`src/rtl/riscv_pkg.sv`:
```
// Shared fetch-stage types and ROM window constants.
package riscv_pkg;
  localparam logic [31:0] RESET_VECTOR = 32'hBFC0_0000;
  localparam logic [31:0] ROM_BASE     = 32'hBFC0_0000;
  localparam int unsigned ROM_BYTES    = 4096;
  localparam logic [31:0] NOP_INSTR    = 32'h0000_0013;

  typedef enum logic {RUN = 1'b0, HALT = 1'b1} fetch_state_t;

  typedef struct packed {
    logic [31:0] instr;
    logic [31:0] pc;
    logic [31:0] pc_plus4;
    logic        fault;
  } if_id_t;
endpackage

```
`src/rtl/if_id_reg.sv`:
```
// IF/ID pipeline register: flush beats load beats drop; hold otherwise.
module if_id_reg
  import riscv_pkg::if_id_t;
#(
  parameter logic [31:0] NOP_INSTR = riscv_pkg::NOP_INSTR
) (
  input  logic   clk,
  input  logic   rst_n,
  input  logic   load,
  input  logic   flush,
  input  logic   drop,
  input  if_id_t d,
  output logic   valid,
  output if_id_t q
);
  always_ff @(posedge clk or negedge rst_n) begin
    if (!rst_n) begin
      valid      <= 1'b0;
      q.instr    <= NOP_INSTR;
      q.pc       <= '0;
      q.pc_plus4 <= '0;
      q.fault    <= 1'b0;
    end else if (flush) begin
      valid   <= 1'b0;
      q.fault <= 1'b0;
    end else if (load) begin
      valid <= 1'b1;
      q     <= d;
    end else if (drop) begin
      // accepted fault marker: payload kept, only the valid bit falls
      valid <= 1'b0;
    end
  end
endmodule

```
`src/rtl/fetch_stage.sv`:
```
// Instruction fetch: PC, ROM window check, RUN/HALT control, IF/ID capture.
module fetch_stage
  import riscv_pkg::fetch_state_t, riscv_pkg::if_id_t, riscv_pkg::RUN, riscv_pkg::HALT;
#(
  parameter logic [31:0] RESET_VECTOR = riscv_pkg::RESET_VECTOR,
  parameter logic [31:0] ROM_BASE     = riscv_pkg::ROM_BASE,
  parameter int unsigned ROM_BYTES    = riscv_pkg::ROM_BYTES,
  parameter logic [31:0] NOP_INSTR    = riscv_pkg::NOP_INSTR
) (
  input  logic        clk,
  input  logic        rst_n,
  input  logic        redirect_valid,
  input  logic [31:0] redirect_target,
  input  logic        id_ready,
  output logic [31:0] imem_addr,
  input  logic [31:0] imem_rdata,
  output logic        if_valid,
  output logic [31:0] if_instr,
  output logic [31:0] if_pc,
  output logic [31:0] if_pc_plus4,
  output logic        if_fault,
  output logic        halted
);
  localparam logic [32:0] LAST_OFF = 33'(ROM_BYTES - 4);

  logic [31:0]  pc, pc_plus4;
  logic [32:0]  off;
  fetch_state_t state;
  if_id_t       d, q;
  logic         in_range, advance, load, drop;

  assign imem_addr = pc;
  assign pc_plus4  = pc + 32'd4;

  // 33-bit offset so addresses below ROM_BASE cannot wrap into the window
  always_comb begin
    off      = {1'b0, pc} - {1'b0, ROM_BASE};
    in_range = ({1'b0, pc} >= {1'b0, ROM_BASE}) && (off <= LAST_OFF) && (pc[1:0] == 2'b00);
  end

  assign advance = !if_valid || id_ready;
  assign load    = !redirect_valid && (state == RUN) && advance;
  assign drop    = !redirect_valid && (state == HALT) && if_valid && id_ready;

  always_comb begin
    d.pc       = pc;
    d.pc_plus4 = pc_plus4;
    d.instr    = in_range ? imem_rdata : NOP_INSTR;
    d.fault    = !in_range;
  end

  always_ff @(posedge clk or negedge rst_n) begin
    if (!rst_n) begin
      pc    <= RESET_VECTOR;
      state <= RUN;
    end else if (redirect_valid) begin
      pc    <= redirect_target;
      state <= RUN;
    end else if (load) begin
      if (in_range) pc <= pc_plus4;
      else          state <= HALT;
    end
  end

  if_id_reg #(.NOP_INSTR(NOP_INSTR)) u_if_id (
    .clk   (clk),
    .rst_n (rst_n),
    .load  (load),
    .flush (redirect_valid),
    .drop  (drop),
    .d     (d),
    .valid (if_valid),
    .q     (q)
  );

  assign if_instr    = q.instr;
  assign if_pc       = q.pc;
  assign if_pc_plus4 = q.pc_plus4;
  assign if_fault    = q.fault;
  assign halted      = (state == HALT);
endmodule

```
`config.mk`:
```
export PLATFORM = asap7
export DESIGN_NAME = fetch_stage
export DESIGN_NICKNAME = d
export VERILOG_FILES = /design/src/rtl/riscv_pkg.sv /design/src/rtl/if_id_reg.sv /design/src/rtl/fetch_stage.sv
export SDC_FILE = /design/constraint.sdc
export NUM_CORES = 1
export LEC_CHECK = 0
export BUFFER_PORTS_ARGS = -buffer_cell BUFx2_ASAP7_75t_R
export CORE_AREA = 1.5 1.5 18.6 18.8
export CORNER = BC
export DETAILED_ROUTE_END_ITERATION = 8
export DIE_AREA = 0 0 20.1 20.3
export SYNTH_ARGS = -nofsm -noshare
export SYNTH_HDL_FRONTEND = slang
export SYNTH_SLANG_ARGS = --single-unit
```
`constraint.sdc`:
```
# times in ps, capacitances in fF
create_clock -name clk -period 420 [get_ports clk]
set_clock_uncertainty 15 [all_clocks]
set_input_delay 63 -clock clk [delete_from_list [all_inputs] [get_ports clk]]
set_output_delay 63 -clock clk [all_outputs]
set_load 5 [all_outputs]
```
`asap7_excerpts/config.mk`:
```
# Some lines of asap7/config.mk
# The design's config.mk overrides what is set with ?=.
export DONT_USE_CELLS          = *x1p*_ASAP7* *xp*_ASAP7*
export DONT_USE_CELLS          += SDF* ICG*
export MIN_ROUTING_LAYER       ?= M2
export MIN_CLK_ROUTING_LAYER   ?= M4
export MAX_ROUTING_LAYER       ?= M7
```
`asap7_excerpts/tech.lef`:
```
# Some lines of asap7/lef/asap7_tech_1x_201209.lef
LAYER M1
  TYPE ROUTING ;
  DIRECTION VERTICAL ;
  PITCH 0.036 ;
  WIDTH 0.018 ;
END M1
LAYER M2
  TYPE ROUTING ;
  DIRECTION HORIZONTAL ;
  WIDTH 0.018 ;
  PITCH 0.045 0.036 ;
END M2
LAYER M3
  TYPE ROUTING ;
  DIRECTION VERTICAL ;
  PITCH 0.036 ;
  WIDTH 0.018 ;
END M3
LAYER M4
  TYPE ROUTING ;
  DIRECTION HORIZONTAL ;
  PITCH 0.048 ;
  WIDTH 0.024 ;
END M4
LAYER M5
  TYPE ROUTING ;
  DIRECTION VERTICAL ;
  PITCH 0.048 ;
  WIDTH 0.024 ;
END M5
LAYER M6
  TYPE ROUTING ;
  DIRECTION HORIZONTAL ;
  PITCH 0.064 ;
  WIDTH 0.032 ;
END M6
LAYER M7
  TYPE ROUTING ;
  DIRECTION VERTICAL ;
  PITCH 0.064 ;
  WIDTH 0.032 ;
  TYPE ROUTING ;
  DIRECTION VERTICAL ;
END M7
# Some lines of asap7/lef/asap7sc7p5t_28_R_1x_220121a.lef
SITE asap7sc7p5t
  CLASS CORE ;
  SIZE 0.054 BY 0.270 ;
END asap7sc7p5t
```
`asap7_excerpts/setRC.tcl`:
```
# Some lines of asap7/setRC.tcl
# kohm/um and fF/um, for estimates until the routed wires are extracted.
set_layer_rc -layer M2 -resistance 4.62311E-02 -capacitance 1.84542E-01
set_layer_rc -layer M3 -resistance 3.63251E-02 -capacitance 1.53955E-01
set_layer_rc -layer M4 -resistance 2.03083E-02 -capacitance 1.89434E-01
set_layer_rc -layer M5 -resistance 1.93005E-02 -capacitance 1.71593E-01
set_layer_rc -layer M6 -resistance 1.18619E-02 -capacitance 1.76146E-01
set_layer_rc -layer M7 -resistance 1.25311E-02 -capacitance 1.47030E-01
set_wire_rc -signal -resistance 3.23151E-02 -capacitance 1.73323E-01
set_wire_rc -clock -resistance 5.13971E-02 -capacitance 1.44549E-01
```
`asap7_excerpts/cells.lib`:
```
/* Parts of the Liberty data used for synthesis and timing (excerpt, values as in the source). It
   holds, for a selection of cell families, the type with the most total area after synthesis (run
   1). Some cells of the worst setup path after layout (run 1) are included. Some of that path's
   arcs have their delay table, with only the index points near the path's slews and loads. Where
   several tables fit an arc's edges, the slowest sets its delay; tables that set no delay on this
   path are left out. Units and nominal conditions, the same in each file, are given once. Other
   cells, attributes and tables are omitted. */
/* asap7/lib/NLDM/asap7sc7p5t_AO_RVT_FF_nldm_211120.lib.gz */
library (asap7sc7p5t_AO_RVT_FF_nldm_211120) {
  delay_model : table_lookup;
  capacitive_load_unit (1,ff);
  leakage_power_unit : "1pW";
  time_unit : "1ps";
  voltage_unit : "1V";
  nom_temperature : 0;
  nom_voltage : 0.77;
  operating_conditions (PVT_0P77V_0C) {
    process : 1;
    temperature : 0;
    voltage : 0.77;
  }
  cell (AO21x1_ASAP7_75t_R) {
    area : 0.08748;
    leakage_power () {
      value : 82.0151;
    }
    pin (Y) {
      direction : output;
      function : "(A1 * A2) + (B)";
    }
    pin (A1) {
      direction : input;
      capacitance : 0.620008;
    }
    pin (A2) {
      direction : input;
      capacitance : 0.634173;
    }
    pin (B) {
      direction : input;
      capacitance : 0.634463;
    }
  }
}
/* asap7/lib/NLDM/asap7sc7p5t_INVBUF_RVT_FF_nldm_220122.lib.gz */
library (asap7sc7p5t_INVBUF_RVT_FF_nldm_211120) {
  cell (INVx1_ASAP7_75t_R) {
    area : 0.04374;
    leakage_power () {
      value : 32.6162;
    }
    pin (Y) {
      direction : output;
      function : "!A";
    }
    pin (A) {
      direction : input;
      capacitance : 0.683716;
    }
  }
}
/* asap7/lib/NLDM/asap7sc7p5t_OA_RVT_FF_nldm_211120.lib.gz */
library (asap7sc7p5t_OA_RVT_FF_nldm_211120) {
  lu_table_template (delay_template_7x7_x1) {
    variable_1 : input_net_transition;
    variable_2 : total_output_net_capacitance;
  }
  cell (OA211x2_ASAP7_75t_R) {
    area : 0.11664;
    pin (Y) {
      direction : output;
      function : "(A1 * B * C) + (A2 * B * C)";
      timing () {
        related_pin : "C";
        timing_sense : positive_unate;
        timing_type : combinational;
        when : "(A1 * A2 * B)";
        cell_fall (delay_template_7x7_x1) {
          index_1 ("5, 10, 20");
          index_2 ("1.44, 2.88");
          values ( \
            "27.1437, 30.0481", \
            "28.6706, 31.5883", \
            "31.9513, 34.8739" \
          );
        }
      }
    }
    pin (A1) {
      direction : input;
      capacitance : 0.541166;
    }
    pin (A2) {
      direction : input;
      capacitance : 0.570419;
    }
    pin (B) {
      direction : input;
      capacitance : 0.437017;
    }
    pin (C) {
      direction : input;
      capacitance : 0.447261;
    }
  }
}
/* asap7/lib/NLDM/asap7sc7p5t_SIMPLE_RVT_FF_nldm_211120.lib.gz */
library (asap7sc7p5t_SIMPLE_RVT_FF_nldm_250407) {
  lu_table_template (delay_template_7x7) {
    variable_1 : input_net_transition;
    variable_2 : total_output_net_capacitance;
  }
  cell (OR3x1_ASAP7_75t_R) {
    area : 0.08748;
    pin (Y) {
      direction : output;
      function : "(A) + (B) + (C)";
      timing () {
        related_pin : "A";
        timing_sense : positive_unate;
        timing_type : combinational;
        cell_fall (delay_template_7x7) {
          index_1 ("40, 80");
          index_2 ("11.52, 23.04, 46.08");
          values ( \
            "54.8386, 81.5859, 134.822", \
            "61.7935, 88.764, 142.04" \
          );
        }
      }
    }
    pin (A) {
      direction : input;
      capacitance : 0.653695;
    }
    pin (B) {
      direction : input;
      capacitance : 0.613187;
    }
    pin (C) {
      direction : input;
      capacitance : 0.646268;
    }
  }
  cell (OR4x1_ASAP7_75t_R) {
    area : 0.10206;
    pin (Y) {
      direction : output;
      function : "(A) + (B) + (C) + (D)";
      timing () {
        related_pin : "A";
        timing_sense : positive_unate;
        timing_type : combinational;
        cell_fall (delay_template_7x7) {
          index_1 ("40, 80");
          index_2 ("5.76, 11.52");
          values ( \
            "46.0905, 60.2347", \
            "53.4889, 67.9403" \
          );
        }
      }
      timing () {
        related_pin : "C";
        timing_sense : positive_unate;
        timing_type : combinational;
        cell_fall (delay_template_7x7) {
          index_1 ("80, 160");
          index_2 ("0.72, 1.44, 2.88, 5.76");
          values ( \
            "35.292, 38.3431, 43.2666, 51.441", \
            "43.4682, 46.7068, 51.8352, 60.2463" \
          );
        }
      }
      timing () {
        related_pin : "D";
        timing_sense : positive_unate;
        timing_type : combinational;
        cell_fall (delay_template_7x7) {
          index_1 ("10, 20, 40");
          index_2 ("0.72, 1.44");
          values ( \
            "26.2724, 29.148", \
            "27.7786, 30.6621", \
            "30.1552, 33.0999" \
          );
        }
      }
    }
    pin (A) {
      direction : input;
      capacitance : 0.65693;
    }
    pin (B) {
      direction : input;
      capacitance : 0.613645;
    }
    pin (C) {
      direction : input;
      capacitance : 0.612334;
    }
    pin (D) {
      direction : input;
      capacitance : 0.630443;
    }
  }
}
/* asap7/lib/NLDM/asap7sc7p5t_SEQ_RVT_FF_nldm_220123.lib */
library (asap7sc7p5t_SEQ_RVT_FF_nldm_220123) {
  lu_table_template (delay_template_7x7) {
    variable_1 : input_net_transition;
    variable_2 : total_output_net_capacitance;
  }
  cell (DFFASRHQNx1_ASAP7_75t_R) {
    area : 0.37908;
    leakage_power () {
      value : 190.671;
    }
    pin (QN) {
      direction : output;
      function : "IQN";
      timing () {
        related_pin : "CLK";
        timing_sense : non_unate;
        timing_type : rising_edge;
        cell_fall (delay_template_7x7) {
          index_1 ("10, 20, 40");
          index_2 ("5.76, 11.52");
          values ( \
            "57.9249, 73.4601", \
            "60.73, 76.2625", \
            "64.8754, 80.4174" \
          );
        }
      }
    }
    pin (CLK) {
      direction : input;
      capacitance : 0.503152;
    }
    pin (D) {
      direction : input;
      capacitance : 0.623429;
    }
    pin (RESETN) {
      direction : input;
      capacitance : 0.802909;
    }
    pin (SETN) {
      direction : input;
      capacitance : 1.16446;
    }
    ff (IQN,IQNN) {
      clear : "!SETN";
      clocked_on : "CLK";
      next_state : "!D";
      preset : "!RESETN";
    }
  }
}
```
Yosys cells after proc, flatten, opt, wreduce, memory -nomap -nowiden
Index checks and enable logic that the tools add are counted.

operators by class
  muxes and demuxes = 12
  reduce and logical (&&, ||, !) cells = 18
  order comparisons = 2
  $add $sub $neg = 2
  eq/ne operators = 1
  bitwise gates (word level) = 2

operators by type and width
  cell                                                       number
  two-way mux 32 bit                                         4
  <= comparator 33 x 12 -> 1 bit, second input constant      1
  subtractor 32 x 32 -> 33 bit, second input constant        1
  adder 32 x 3 -> 32 bit, second input constant              1
  greater-or-equal comparator 32 bit, second input constant  1
  two-way mux 1 bit                                          8
  logical AND 1 bit                                          7
  AND reduction 2 bit                                        3
  nonzero test 2 bit                                         2
  logical NOT 1 bit                                          3
  nonzero test 3 bit                                         1
  logical NOT 2 bit                                          1
  != test 2 bit, second input constant                       1
  inverter 1 bit                                             2
  logical OR 1 bit                                           1

storage, ports and cells
  input port bits = 68
  flip-flop bits (word level) = 131
  logic and storage cells = 44

Longest topological paths before layout
Gate-level depths: netlist (run 1).

  word-level depth = 7
  gate-level depth with buffers = 8

Hierarchy
A second synthesis (run 1) with hierarchy kept.

second synthesis, totals
  cell total of the unflattened synthesis = 753
  area, all modules = 100.966 um^2

by module, submodules not included
  module       cells each  area an instance (um^2)  sequential area each (um^2)  instances
  if_id_reg    427         62.198                   37.150                       1
  fetch_stage  326         38.768                   12.510                       1

Worst setup path after synthesis (run 1)
No wires, ideal clock.

  kind = register to register
  start point = register pc[16], in the netlist imem_addr[16]
  end point = register u_if_id.q[29] (netlist name)
  cell stages (with the launch flop) = 7
  period minus slack after synthesis = 244.6 ps
  data required time = 399.1 ps
  library setup time = 5.9 ps
  path slack = 175.4 ps
  path buffers = 1
  arrival = 223.6 ps
  cell sequence = DFFASRHQNx1 OR4x1 OR5x1 BUFx3 OR4x1 OR4x1 OA211x2

between the ends
  cells in the longest elaborated chain, start to end = 1

ends and longest elaborated chain
  item                      line               text
  start: declaration        fetch_stage.sv:26  logic [31:0] pc, pc_plus4;
  start signal: assignment  fetch_stage.sv:57  pc <= redirect_target;
  start signal: assignment  fetch_stage.sv:60  if (in_range) pc <= pc_plus4;
  adder 32 x 3 -> 32 bit    fetch_stage.sv:33  assign pc_plus4 = pc + 32'd4;

Every way passes these cells.
A chain may end at the register's enable or synchronous reset.

Worst setup path in the final report (run 1)
  start point = register pc[2], in the netlist imem_addr[2]
  end point = register u_if_id.q[29] (netlist name)

between the ends
  cells in the longest elaborated chain, start to end = 1

ends and longest elaborated chain
  item                    line
  adder 32 x 3 -> 32 bit  fetch_stage.sv:33

Every way passes these cells.

The excerpt's cells in the synthesized netlist (run 1)
instances and area
  cell type         number  total area (um^2)
  DFFASRHQNx1       129     48.901
  AO21x1            76      6.648
  INVx1             133     5.817
  OR3x1             52      4.549
  OR4x1             12      1.225
  OA211x2           5       0.583
  other types (22)  284     27.440
  total             691     95.164

Worst setup path after layout (run 1), arc by arc
Loads are pin plus wire capacitance. Wire resistance can move a delay away from a plain table lookup.

launch
  kind = register to register
  launch clock arrival = 61.9 ps

arc by arc
  cell type    timing arc  edge in and out  wire delay to the input (ps)  slew at the input (ps)  fanout  load capacitance (fF)  cell delay (ps)  arrival at the output (ps)
  DFFASRHQNx1  CLK -> QN   rise -> fall     0.0                           12.6                    7       6.74                   61.0             122.9
  OR4x1        A -> Y      fall -> fall     0.8                           46.9                    11      9.92                   56.6             180.3
  OR3x1        A -> Y      fall -> fall     2.3                           59.1                    16      15.44                  64.3             246.8
  OR4x1        C -> Y      fall -> fall     6.5                           89.0                    3       2.85                   44.0             297.3
  OR4x1        D -> Y      fall -> fall     0.2                           22.3                    1       0.72                   28.0             325.6
  OA211x2      C -> Y      fall -> fall     0.1                           11.7                    1       0.72                   27.8             353.4

end of the path
  arrival = 353.5 ps
  data required time = 462.3 ps
  path slack = 108.9 ps

==> summary.txt, run 1 <==
Status
  • Status: finished, violations left
  • Violated checks: negative hold slack

Timing
  • Fin. max-slew vios: 0
  • Worst-Margin Slew: 239 ps
  • Final Hold Viols: 1
  • Final critical-path required period: 311 ps
  • Final WS setup: 109 ps
  • Period utilization: 74.1%
  • RSZ-0062 raised after global routing: false
  • Max Clk Rate: 3210 MHz
  • Max_slew headroom: 25.4%
  • Setup TNS: 0 ps
  • Final setup fails: 0
  • Hold WS: -1.07 ps

Job
  • MaxCap Viol Count: 0

Floorplan
  • DIE HEIGHT: 20.3 um
  • Starting Density: 32.8%
  • Die footprint: 408 um^2
  • Core Region: 290 um^2
  • Die width: 20.1 um
  • Num rows: 63
  • I/O pins: 199

Yosys
  • Main synth FF type: DFFASRHQNx1
  • Synth async-reset ratio: 100%
  • Synth unique cells: 28
  • Post-Synthesis Cell Area: 95.2 um^2
  • Synth warn: 1
  • Cells after synthesis: 691
  • #FFs+latches synth: 129
  • Sequential cell area fraction in the yosys report: 51.4%
  • Syn avg cell area: 0.138 um^2

Worst setup path
  • Worst r2r src: imem_addr[2]
  • Nature of the critical path endpoint: flip-flop
  • CP startpoint kind: flip-flop
  • CP max stage cell: OR3x1
  • Crit-path cells: OR4x1 -> OR3x1 -> OR4x1 -> OR4x1 -> OA211x2
  • Critical Path Source: imem_addr[2]
  • Worst path required time: 462 ps
  • Crit path top cell by count: OR4x1
  • R2r endpoint: u_if_id.q[29]
  • Critical path's top delay family: simple AND/OR/NAND/NOR gates
  • Crit path kind: flip-flop to flip-flop
  • Worst r2r path cells: 5
  • R2R setup slack: 109 ps
  • Worst Path Max Fanout: 16
  • WP buf/inv: 0
  • Worst Path Arrival: 353 ps
  • CP max stage delay: 64 ps

Final layout
  • Final core utilization: 41.4%
  • Commonest cells after routing, fill and taps aside: BUFx2 (213), INVx1 (133), DFFASRHQNx1 (129), TIEHIx1 (129), AO21x1 (76)
  • Layout area overhead: 26.3%
  • Finished Layout Cells: 1122
  • Commonest non-fill, non-tap cell in the layout: BUFx2
  • Nets@finish: 1051
  • Layout cell share with drive strength beyond 1: 36.6%
  • Antenna Cells: 0

Placed design
  • RD Place Congestion: 0.555
  • DP Cell Count: 1075
  • Post-DP HPWL: 1810 um
  • Pre-CTS WS: 114 ps
  • # port buffers: 198

Power
  • Pint: 0.883 mW
  • Sw Pwr: 0.490 mW
  • Pwr Density: 11400 mW/mm^2
  • Sequential share of power: 34.4%
  • Clk pwr share: 36.0%
  • Switching Share: 35.7%
  • Peak VDD IR: 3340 uV
  • Combinational fraction of design power: 29.6%
  • Total power: 1.37 mW
  • Leakage: 58.1 nW

Detailed routing
  • DRT iter0 DRCs: 231
  • WL/cell: 2.20 um
  • DR vias/cell: 6.48
  • ANT nets after route: 0
  • DRT Pass-1 Iters: 4
  • Final wirelength: 2470 um
  • DR vias: 7272
  • DRC: 0

Clock network
  • Root Driver: BUFx4
  • Clk slew on worst S/H paths: 13 ps
  • # H-tree levels: 4
  • CTS Buf Count: 17
  • CTS tree: built
  • Clock sink count: 129
  • Clk buf depth: 2
  • Clock Latency Late Sink: 64 ps
  • # resized after CTS: 0

Global route
  • Largest net degree at the start of global routing: 56
  • First-pass GRT wire length: 3740 um
  • GRT Overall Usage: 7.28%
  • Vias in the first global route: 6503
  • Gr ovfl total: 0

Min path
  • HP Class: primary input to async pin
==> what timing repair did <==
item,4_1_cts,5_1_grt
hold buffers,14,1
setup buffers,0,0
endpoints found under the setup margin,0,0
endpoints found under the hold margin,14,4
==> through the flow <==
step	hold slack [ps]	instance area [um^2]
2_1_floorplan	21.9	101
3_3_place_gp	23.0	114
3_5_place_dp	23.2	114
4_1_cts	3.59	120
5_1_grt	1.24	120
6_report	-1.07	120
==> cell usage after synthesis (11+ instances only) <==
master / n / area, um^2
OR4x1: 12 / 1.22
BUFx2: 73 / 5.32
AND3x1: 42 / 3.67
XNOR2x2: 16 / 2.57
NOR2x1: 22 / 1.92
AND2x2: 26 / 2.27
DFFASRHQNx1: 129 / 48.9
OA21x2: 46 / 4.69
OR2x2: 11 / 0.962
AO21x1: 76 / 6.65
INVx1: 133 / 5.82
OR3x1: 52 / 4.55
==> worst register-to-register path: cells and delay by family (launching register included) <==
kind             cells  stage delay [ps]
AND/OR/NAND/NOR      4              203
AO/OA/AOI/OAI        1               28
flip-flops           1               61
==> layer usage <==
layer	part of all wire, %	vias to the layer above	wire (um)	GRT usage, %
M7	0	-	0	0
M3	45	489	1110	13.4
M5	3.4	0	85	1.85
M4	12	105	300	3.68
M6	0	0	0	0
M1	-	2646	-	-
M2	39	4032	974	16.9
==> how the worst max path moves through the flow <==
stage	to	slack, ps	cells after the start
floorplan	u_if_id.q[29]	175	6
global placement	imem_addr[6]	115	6
detailed placement	imem_addr[6]	114	6
CTS	u_if_id.q[29]	115	5
global route	u_if_id.q[29]	102	5
finish	u_if_id.q[29]	109	5
==> power groups by stage <==
| stage | Clock (mW) | Combinational (mW) | Sequential [mW] |
|---|---|---|---|
| 4_1_cts | 0.498 | 0.411 | 0.473 |
| 2_1_floorplan | 0 | 0.307 | 0.473 |
| 3_3_place_gp | 0 | 0.406 | 0.480 |
| 5_1_grt | 0.513 | 0.425 | 0.475 |
| 6_report | 0.494 | 0.407 | 0.472 |
| 3_5_place_dp | 0 | 0.407 | 0.480 |
==> kinds of logic after synthesis <==
| family | synth area share [%] |
|---|---|
| buffers and inverters | 12.1 |
| flip-flops | 51.4 |
| XOR/XNOR | 2.70 |
| AND/OR/NAND/NOR | 17.4 |
| other | 0.0460 |
| AO/OA/AOI/OAI | 16.3 |
==> sequential cells by signal, indices dropped and copies added, names as in the netlist <==
name / flops
imem_addr: 32
halted: 1
u_if_id.valid: 1
u_if_id.q: 95
==> final cells by class <==
type                       instances  area (um^2)
tie                              129         5.64
fill                            1560          170
tap                              126         3.67
multi-input combinational        351         34.7
sequential                       129         48.9
inverter                         133         5.82
clock inverter                    11        0.933
clock buffer                      21         4.08
timing repair buffer             222         16.4
Power figures use the tool's default switching activity.
==> run 2: changes to the inputs <==
Clock period 420 ps to 280 ps, I/O delays scaled along.
==> summary.txt, run 2 (same netlist as run 1, synthesis figures left out) <==
Timing
  • Max Clk Rate: 3930 MHz
  • Final Hold Viols: 0
  • Period utilization: 90.9%
  • Max_slew headroom: 65.2%
  • Final critical-path required period: 255 ps
  • Worst-Margin Slew: 111 ps
  • Setup TNS: 0 ps
  • RSZ-0062 raised after global routing: false
  • Fin. max-slew vios: 0
  • Final setup fails: 0

Clock network
  • Root Driver: BUFx4
  • Clock Latency Late Sink: 63 ps
  • Clk buf depth: 2
  • # H-tree levels: 4
  • Clock sink count: 129
  • Clk slew on worst S/H paths: 12 ps
  • # resized after CTS: 0
  • CTS tree: built
  • CTS Buf Count: 17

Final layout
  • Nets@finish: 1195
  • Layout area overhead: 38.1%
  • Commonest non-fill, non-tap cell in the layout: BUFx2
  • Fillers: 1499
  • Commonest cells after routing, fill and taps aside: BUFx2 (338), INVx1 (133), DFFASRHQNx1 (129), TIEHIx1 (129), AO21x1 (76)
  • Top reg by flops: u_if_id.q
  • Layout cell share with drive strength beyond 1: 44.6%
  • Finished Layout Cells: 1265
  • Max reg flops: 95
  • Antenna Cells: 0

Job
  • MaxCap Viol Count: 0

Status
  • Status: finished, final reports clean

Placed design
  • RD Place Congestion: 0.568
  • Post-DP HPWL: 1900 um
  • # port buffers: 198
  • DP Cell Count: 1095

Detailed routing
  • WL/cell: 2.11 um
  • DRT Pass-1 Iters: 3
  • DRT iter0 DRCs: 165
  • Final wirelength: 2670 um
  • DR vias: 7957
  • ANT nets after route: 0
  • DR vias/cell: 6.29
  • DRC: 0

Power
  • Peak VDD IR: 5150 uV
  • Switching Share: 33.9%
  • Total power: 2.15 mW
  • Sequential share of power: 32.6%
  • Pwr Density: 16400 mW/mm^2
  • Pint: 1.42 mW
  • Combinational fraction of design power: 31.2%
  • Clk pwr share: 36.2%
  • Leakage: 65.7 nW
  • Sw Pwr: 0.730 mW

Worst setup path
  • CP max stage delay: 45 ps
  • Worst Path Max Fanout: 35
  • Crit-path cells: BUFx3 -> AND4x1 -> AND3x1 -> AND3x1 -> BUFx6f -> AND3x1 -> AO21x1
  • R2R setup slack: 25 ps
  • Critical Path Source: imem_addr[14]
  • CP startpoint kind: flip-flop
  • Worst r2r src: imem_addr[14]
  • Worst Path Arrival: 287 ps
  • Crit path kind: flip-flop to flip-flop
  • Crit path top cell by count: AND3x1
  • R2r endpoint: u_if_id.q[71]
  • Nature of the critical path endpoint: flip-flop
  • CP max stage cell: DFFASRHQNx1
  • Worst r2r path cells: 7
  • Worst path required time: 312 ps

Min path
  • HP Class: primary input to flip-flop
  • WHS Endpoint: u_if_id.valid
  • HP Start: id_ready
  • Worst Hold Depth: 4

Floorplan
  • Core Region: 290 um^2
  • Die width: 20.1 um
  • Starting Density: 32.8%
  • Die footprint: 408 um^2
  • Num rows: 63
  • I/O pins: 199
  • DIE HEIGHT: 20.3 um

Global route
  • Largest net degree at the start of global routing: 47
  • GRT Overall Usage: 7.94%
  • Vias in the first global route: 7340
  • Gr ovfl total: 0
  • First-pass GRT wire length: 4080 um
[run 2: changes by cell type in the layout (fill, tap and decap cells not counted), sizes merged]
cell	previous run	this run
BUF	243	391
INV	144	139
[run 2: power groups by stage]
stage          combinational (mW)  clock, mW  sequential (mW)
6_report                    0.671      0.779            0.701
5_1_grt                     0.702      0.812            0.705
4_1_cts                     0.672      0.788            0.701
3_5_place_dp                0.630          0            0.712
3_3_place_gp                0.630          0            0.711
2_1_floorplan               0.460          0            0.709
[run 2: what timing repair did]
action	CTS	global route
hold endpoints to repair	86	12
setup buffers	0	0
hold buffers	127	12
[run 2: layout make-up]
type                            count  area [um^2]  share of cell area (%)
Clock buffer                       25         4.80                    3.65
Multi-Input combinational cell    351         34.7                    26.4
Inverter                          133         5.82                    4.43
Tap cell                          126         3.67                    2.80
Clock inverter                      6        0.510                   0.388
Tie cell                          129         5.64                    4.29
Sequential cell                   129         48.9                    37.2
Timing Repair Buffer              366         27.4                    20.8
[run 2: how the worst max path moves through the flow]
stage	to	slack (ps)	depth (start not counted)
after floorplan	u_if_id.q[29]	35	6
after global placement	u_if_id.q[32]	40	6
after detailed placement	u_if_id.q[32]	37	6
after CTS	u_if_id.q[30]	36	6
after global routing	u_if_id.q[78]	18	7
final	u_if_id.q[71]	25	7
[run 2: through the flow]
| step | setup slack [ps] | util (%) | instance area, um^2 | hold WS (ps) |
|---|---|---|---|---|
| after global placement | 39.7 | 39.9 | 116 | 23.0 |
| after global routing | 18.5 | 45.3 | 131 | 0.106 |
| after detailed placement | 37.1 | 39.9 | 116 | 23.3 |
| final | 25.3 | 45.3 | 131 | 1.27 |
| after floorplan | 35.5 | - | 101 | 1.21 |
| after CTS | 35.9 | 45.0 | 131 | 0.283 |
[run 2: critical path, delay by kind of cell (launching register included)]
| family | cells | cell delay, ps |
|---|---|---|
| AO/OA/AOI/OAI | 1 | 12 |
| buffers and inverters | 2 | 38 |
| flip-flops | 1 | 45 |
| AND/OR/NAND/NOR | 4 | 103 |
[run 2: routing by layer]
| layer | global-route usage (%) | vias to the layer above | wire, um |
|---|---|---|---|
| M7 | 0 | - | 0 |
| M6 | 0 | 0 | 0 |
| M5 | 2.09 | 0 | 98 |
| M4 | 3.50 | 105 | 328 |
| M3 | 14.9 | 589 | 1190 |
| M2 | 18.5 | 4330 | 1050 |
| M1 | - | 2933 | - |
==> run 3: changes to the inputs <==
Settings changed: RECOVER_POWER set to 25.
==> summary.txt, run 3 (same netlist as run 1, synthesis figures left out) <==
Detailed routing
  • DRC: 0
  • DRT Pass-1 Iters: 2
  • Final wirelength: 2670 um
  • WL/cell: 2.11 um
  • Routed length on M2: 1050 um
  • Wire length on M3: 1200 um
  • ANT nets after route: 0
  • DRT iter0 DRCs: 166
  • DR vias: 7969
  • Top Layer Used: M5
  • DR vias/cell: 6.30
  • M4 wire len: 327 um

Worst setup path
  • Nature of the critical path endpoint: flip-flop
  • CP max stage delay: 45 ps
  • CP startpoint kind: flip-flop
  • Worst Path Max Fanout: 35
  • CP max stage cell: DFFASRHQNx1
  • Worst path required time: 312 ps
  • Worst Path Arrival: 289 ps
  • Crit path kind: flip-flop to flip-flop
  • Crit-path cells: BUFx3 -> AND4x1 -> AND3x1 -> AND3x1 -> BUFx6f -> AND3x1 -> AO21x1
  • Crit path top cell by count: AND3x1

Placed design
  • # port buffers: 198
  • Post-DP HPWL: 1900 um
  • Placed cell area: 116 um^2
  • RD Place Congestion: 0.568
  • DP Cell Count: 1095

Floorplan
  • I/O pins: 199
  • DIE HEIGHT: 20.3 um
  • Starting Density: 32.8%
  • Die width: 20.1 um
  • Num rows: 63
  • Die footprint: 408 um^2
  • Core Region: 290 um^2

Clock network
  • # H-tree levels: 4
  • Clk slew on worst S/H paths: 12 ps
  • CTS Buf Count: 17
  • # resized after CTS: 0
  • Root Driver: BUFx4
  • CTS tree: built
  • Clk buf depth: 2
  • Clock sink count: 129
  • Clock Latency Late Sink: 63 ps

Timing
  • Setup TNS: 0 ps
  • RSZ-0062 raised after global routing: false
  • Worst-Margin Slew: 110 ps
  • Final Hold Viols: 0
  • Max_slew headroom: 65.6%
  • Period utilization: 91.6%
  • Fin. max-slew vios: 0
  • Max Clk Rate: 3900 MHz
  • Final setup fails: 0
  • Hold WS: 1.20 ps
  • Final critical-path required period: 256 ps

Final layout
  • Commonest cells after routing, fill and taps aside: BUFx2 (344), INVx1 (133), DFFASRHQNx1 (129), TIEHIx1 (129), AO21x1 (76)
  • Layout area overhead: 37.9%
  • Antenna Cells: 0
  • Finished Layout Cells: 1265
  • Nets@finish: 1195
  • Post-route cell area: 131 um^2
  • Top reg by flops: u_if_id.q
  • Fillers: 1500
  • Commonest non-fill, non-tap cell in the layout: BUFx2
  • Max reg flops: 95
  • Layout cell share with drive strength beyond 1: 44.6%

Global route
  • Vias in the first global route: 7340
  • Largest net degree at the start of global routing: 47
  • First-pass GRT wire length: 4080 um
  • Gr ovfl total: 0
  • GRT Overall Usage: 7.94%

Min path
  • HP Class: primary input to flip-flop

Power
  • Sw Pwr: 0.730 mW
  • Clk pwr share: 36.2%
  • Total power: 2.15 mW
  • Pint: 1.42 mW
  • Switching Share: 33.9%
  • Leakage: 65.5 nW
  • Peak VDD IR: 5150 uV
  • Sequential share of power: 32.6%
  • Combinational fraction of design power: 31.2%
  • Pwr Density: 16400 mW/mm^2

Job
  • MaxCap Viol Count: 0

Status
  • Status: finished, final reports clean
[run 3: changes by cell type in the layout (fill, tap and decap cells not counted)]
cell / before / now
BUFx6f: 4 / 3
BUFx2: 338 / 344
BUFx3: 26 / 21
[run 3: worst paths after layout]
kind	end	cells past startpoint	start	slack [ps]
worst min-delay path	u_if_id.valid	4	id_ready	1
worst min register to register	u_if_id.q[7]	1	u_if_id.q[7]	23
max in group asynchronous	imem_addr[31]	5	rst_n	150
min in group asynchronous	imem_addr[29]	4	rst_n	16
worst max register to register	u_if_id.q[71]	7	imem_addr[14]	24
worst max-delay path	u_if_id.q[71]	7	imem_addr[14]	24
[run 3: per-stage QoR]
stage	utilization [%]	setup slack [ps]
2_1_floorplan	-	35.5
3_3_place_gp	39.9	39.7
3_5_place_dp	39.9	37.1
4_1_cts	45.0	35.9
5_1_grt	45.2	18.5
6_report	45.2	23.6
[run 3: cell type report]
| cell class | instances | area (um^2) | share of cell area (%) |
|---|---|---|---|
| Sequential cell | 129 | 48.9 | 37.3 |
| Multi-Input combinational cell | 351 | 34.7 | 26.4 |
| Timing Repair Buffer | 366 | 27.2 | 20.7 |
| Inverter | 133 | 5.82 | 4.43 |
| Tie cell | 129 | 5.64 | 4.30 |
| Clock buffer | 25 | 4.80 | 3.66 |
| Tap cell | 126 | 3.67 | 2.80 |
| Clock inverter | 6 | 0.510 | 0.389 |
[run 3: critical path: cells and delay by family, from the launching register on]
| family | cells | cell delay, ps |
|---|---|---|
| compound gates | 1 | 12 |
| flops | 1 | 45 |
| buf+inv | 2 | 38 |
| simple gates | 4 | 104 |
[run 3: power groups by stage]
stage          registers (mW)  clock network [mW]  logic (mW)
6_report                0.701               0.779       0.670
5_1_grt                 0.705               0.812       0.701
4_1_cts                 0.701               0.788       0.672
3_5_place_dp            0.712                   0       0.630
3_3_place_gp            0.711                   0       0.630
2_1_floorplan           0.709                   0       0.460
[run 3: timing repair]
item | in CTS | in global routing
hold buffers | 127 | 12
endpoints found under the hold margin | 86 | 12
setup buffers | 0 | 0
[run 3: metal layers]
layer	vias up	track usage [%]
M1	2933	-
M2	4341	18.5
M3	591	14.9
M4	104	3.50
M5	0	2.09
M6	0	0
M7	-	0
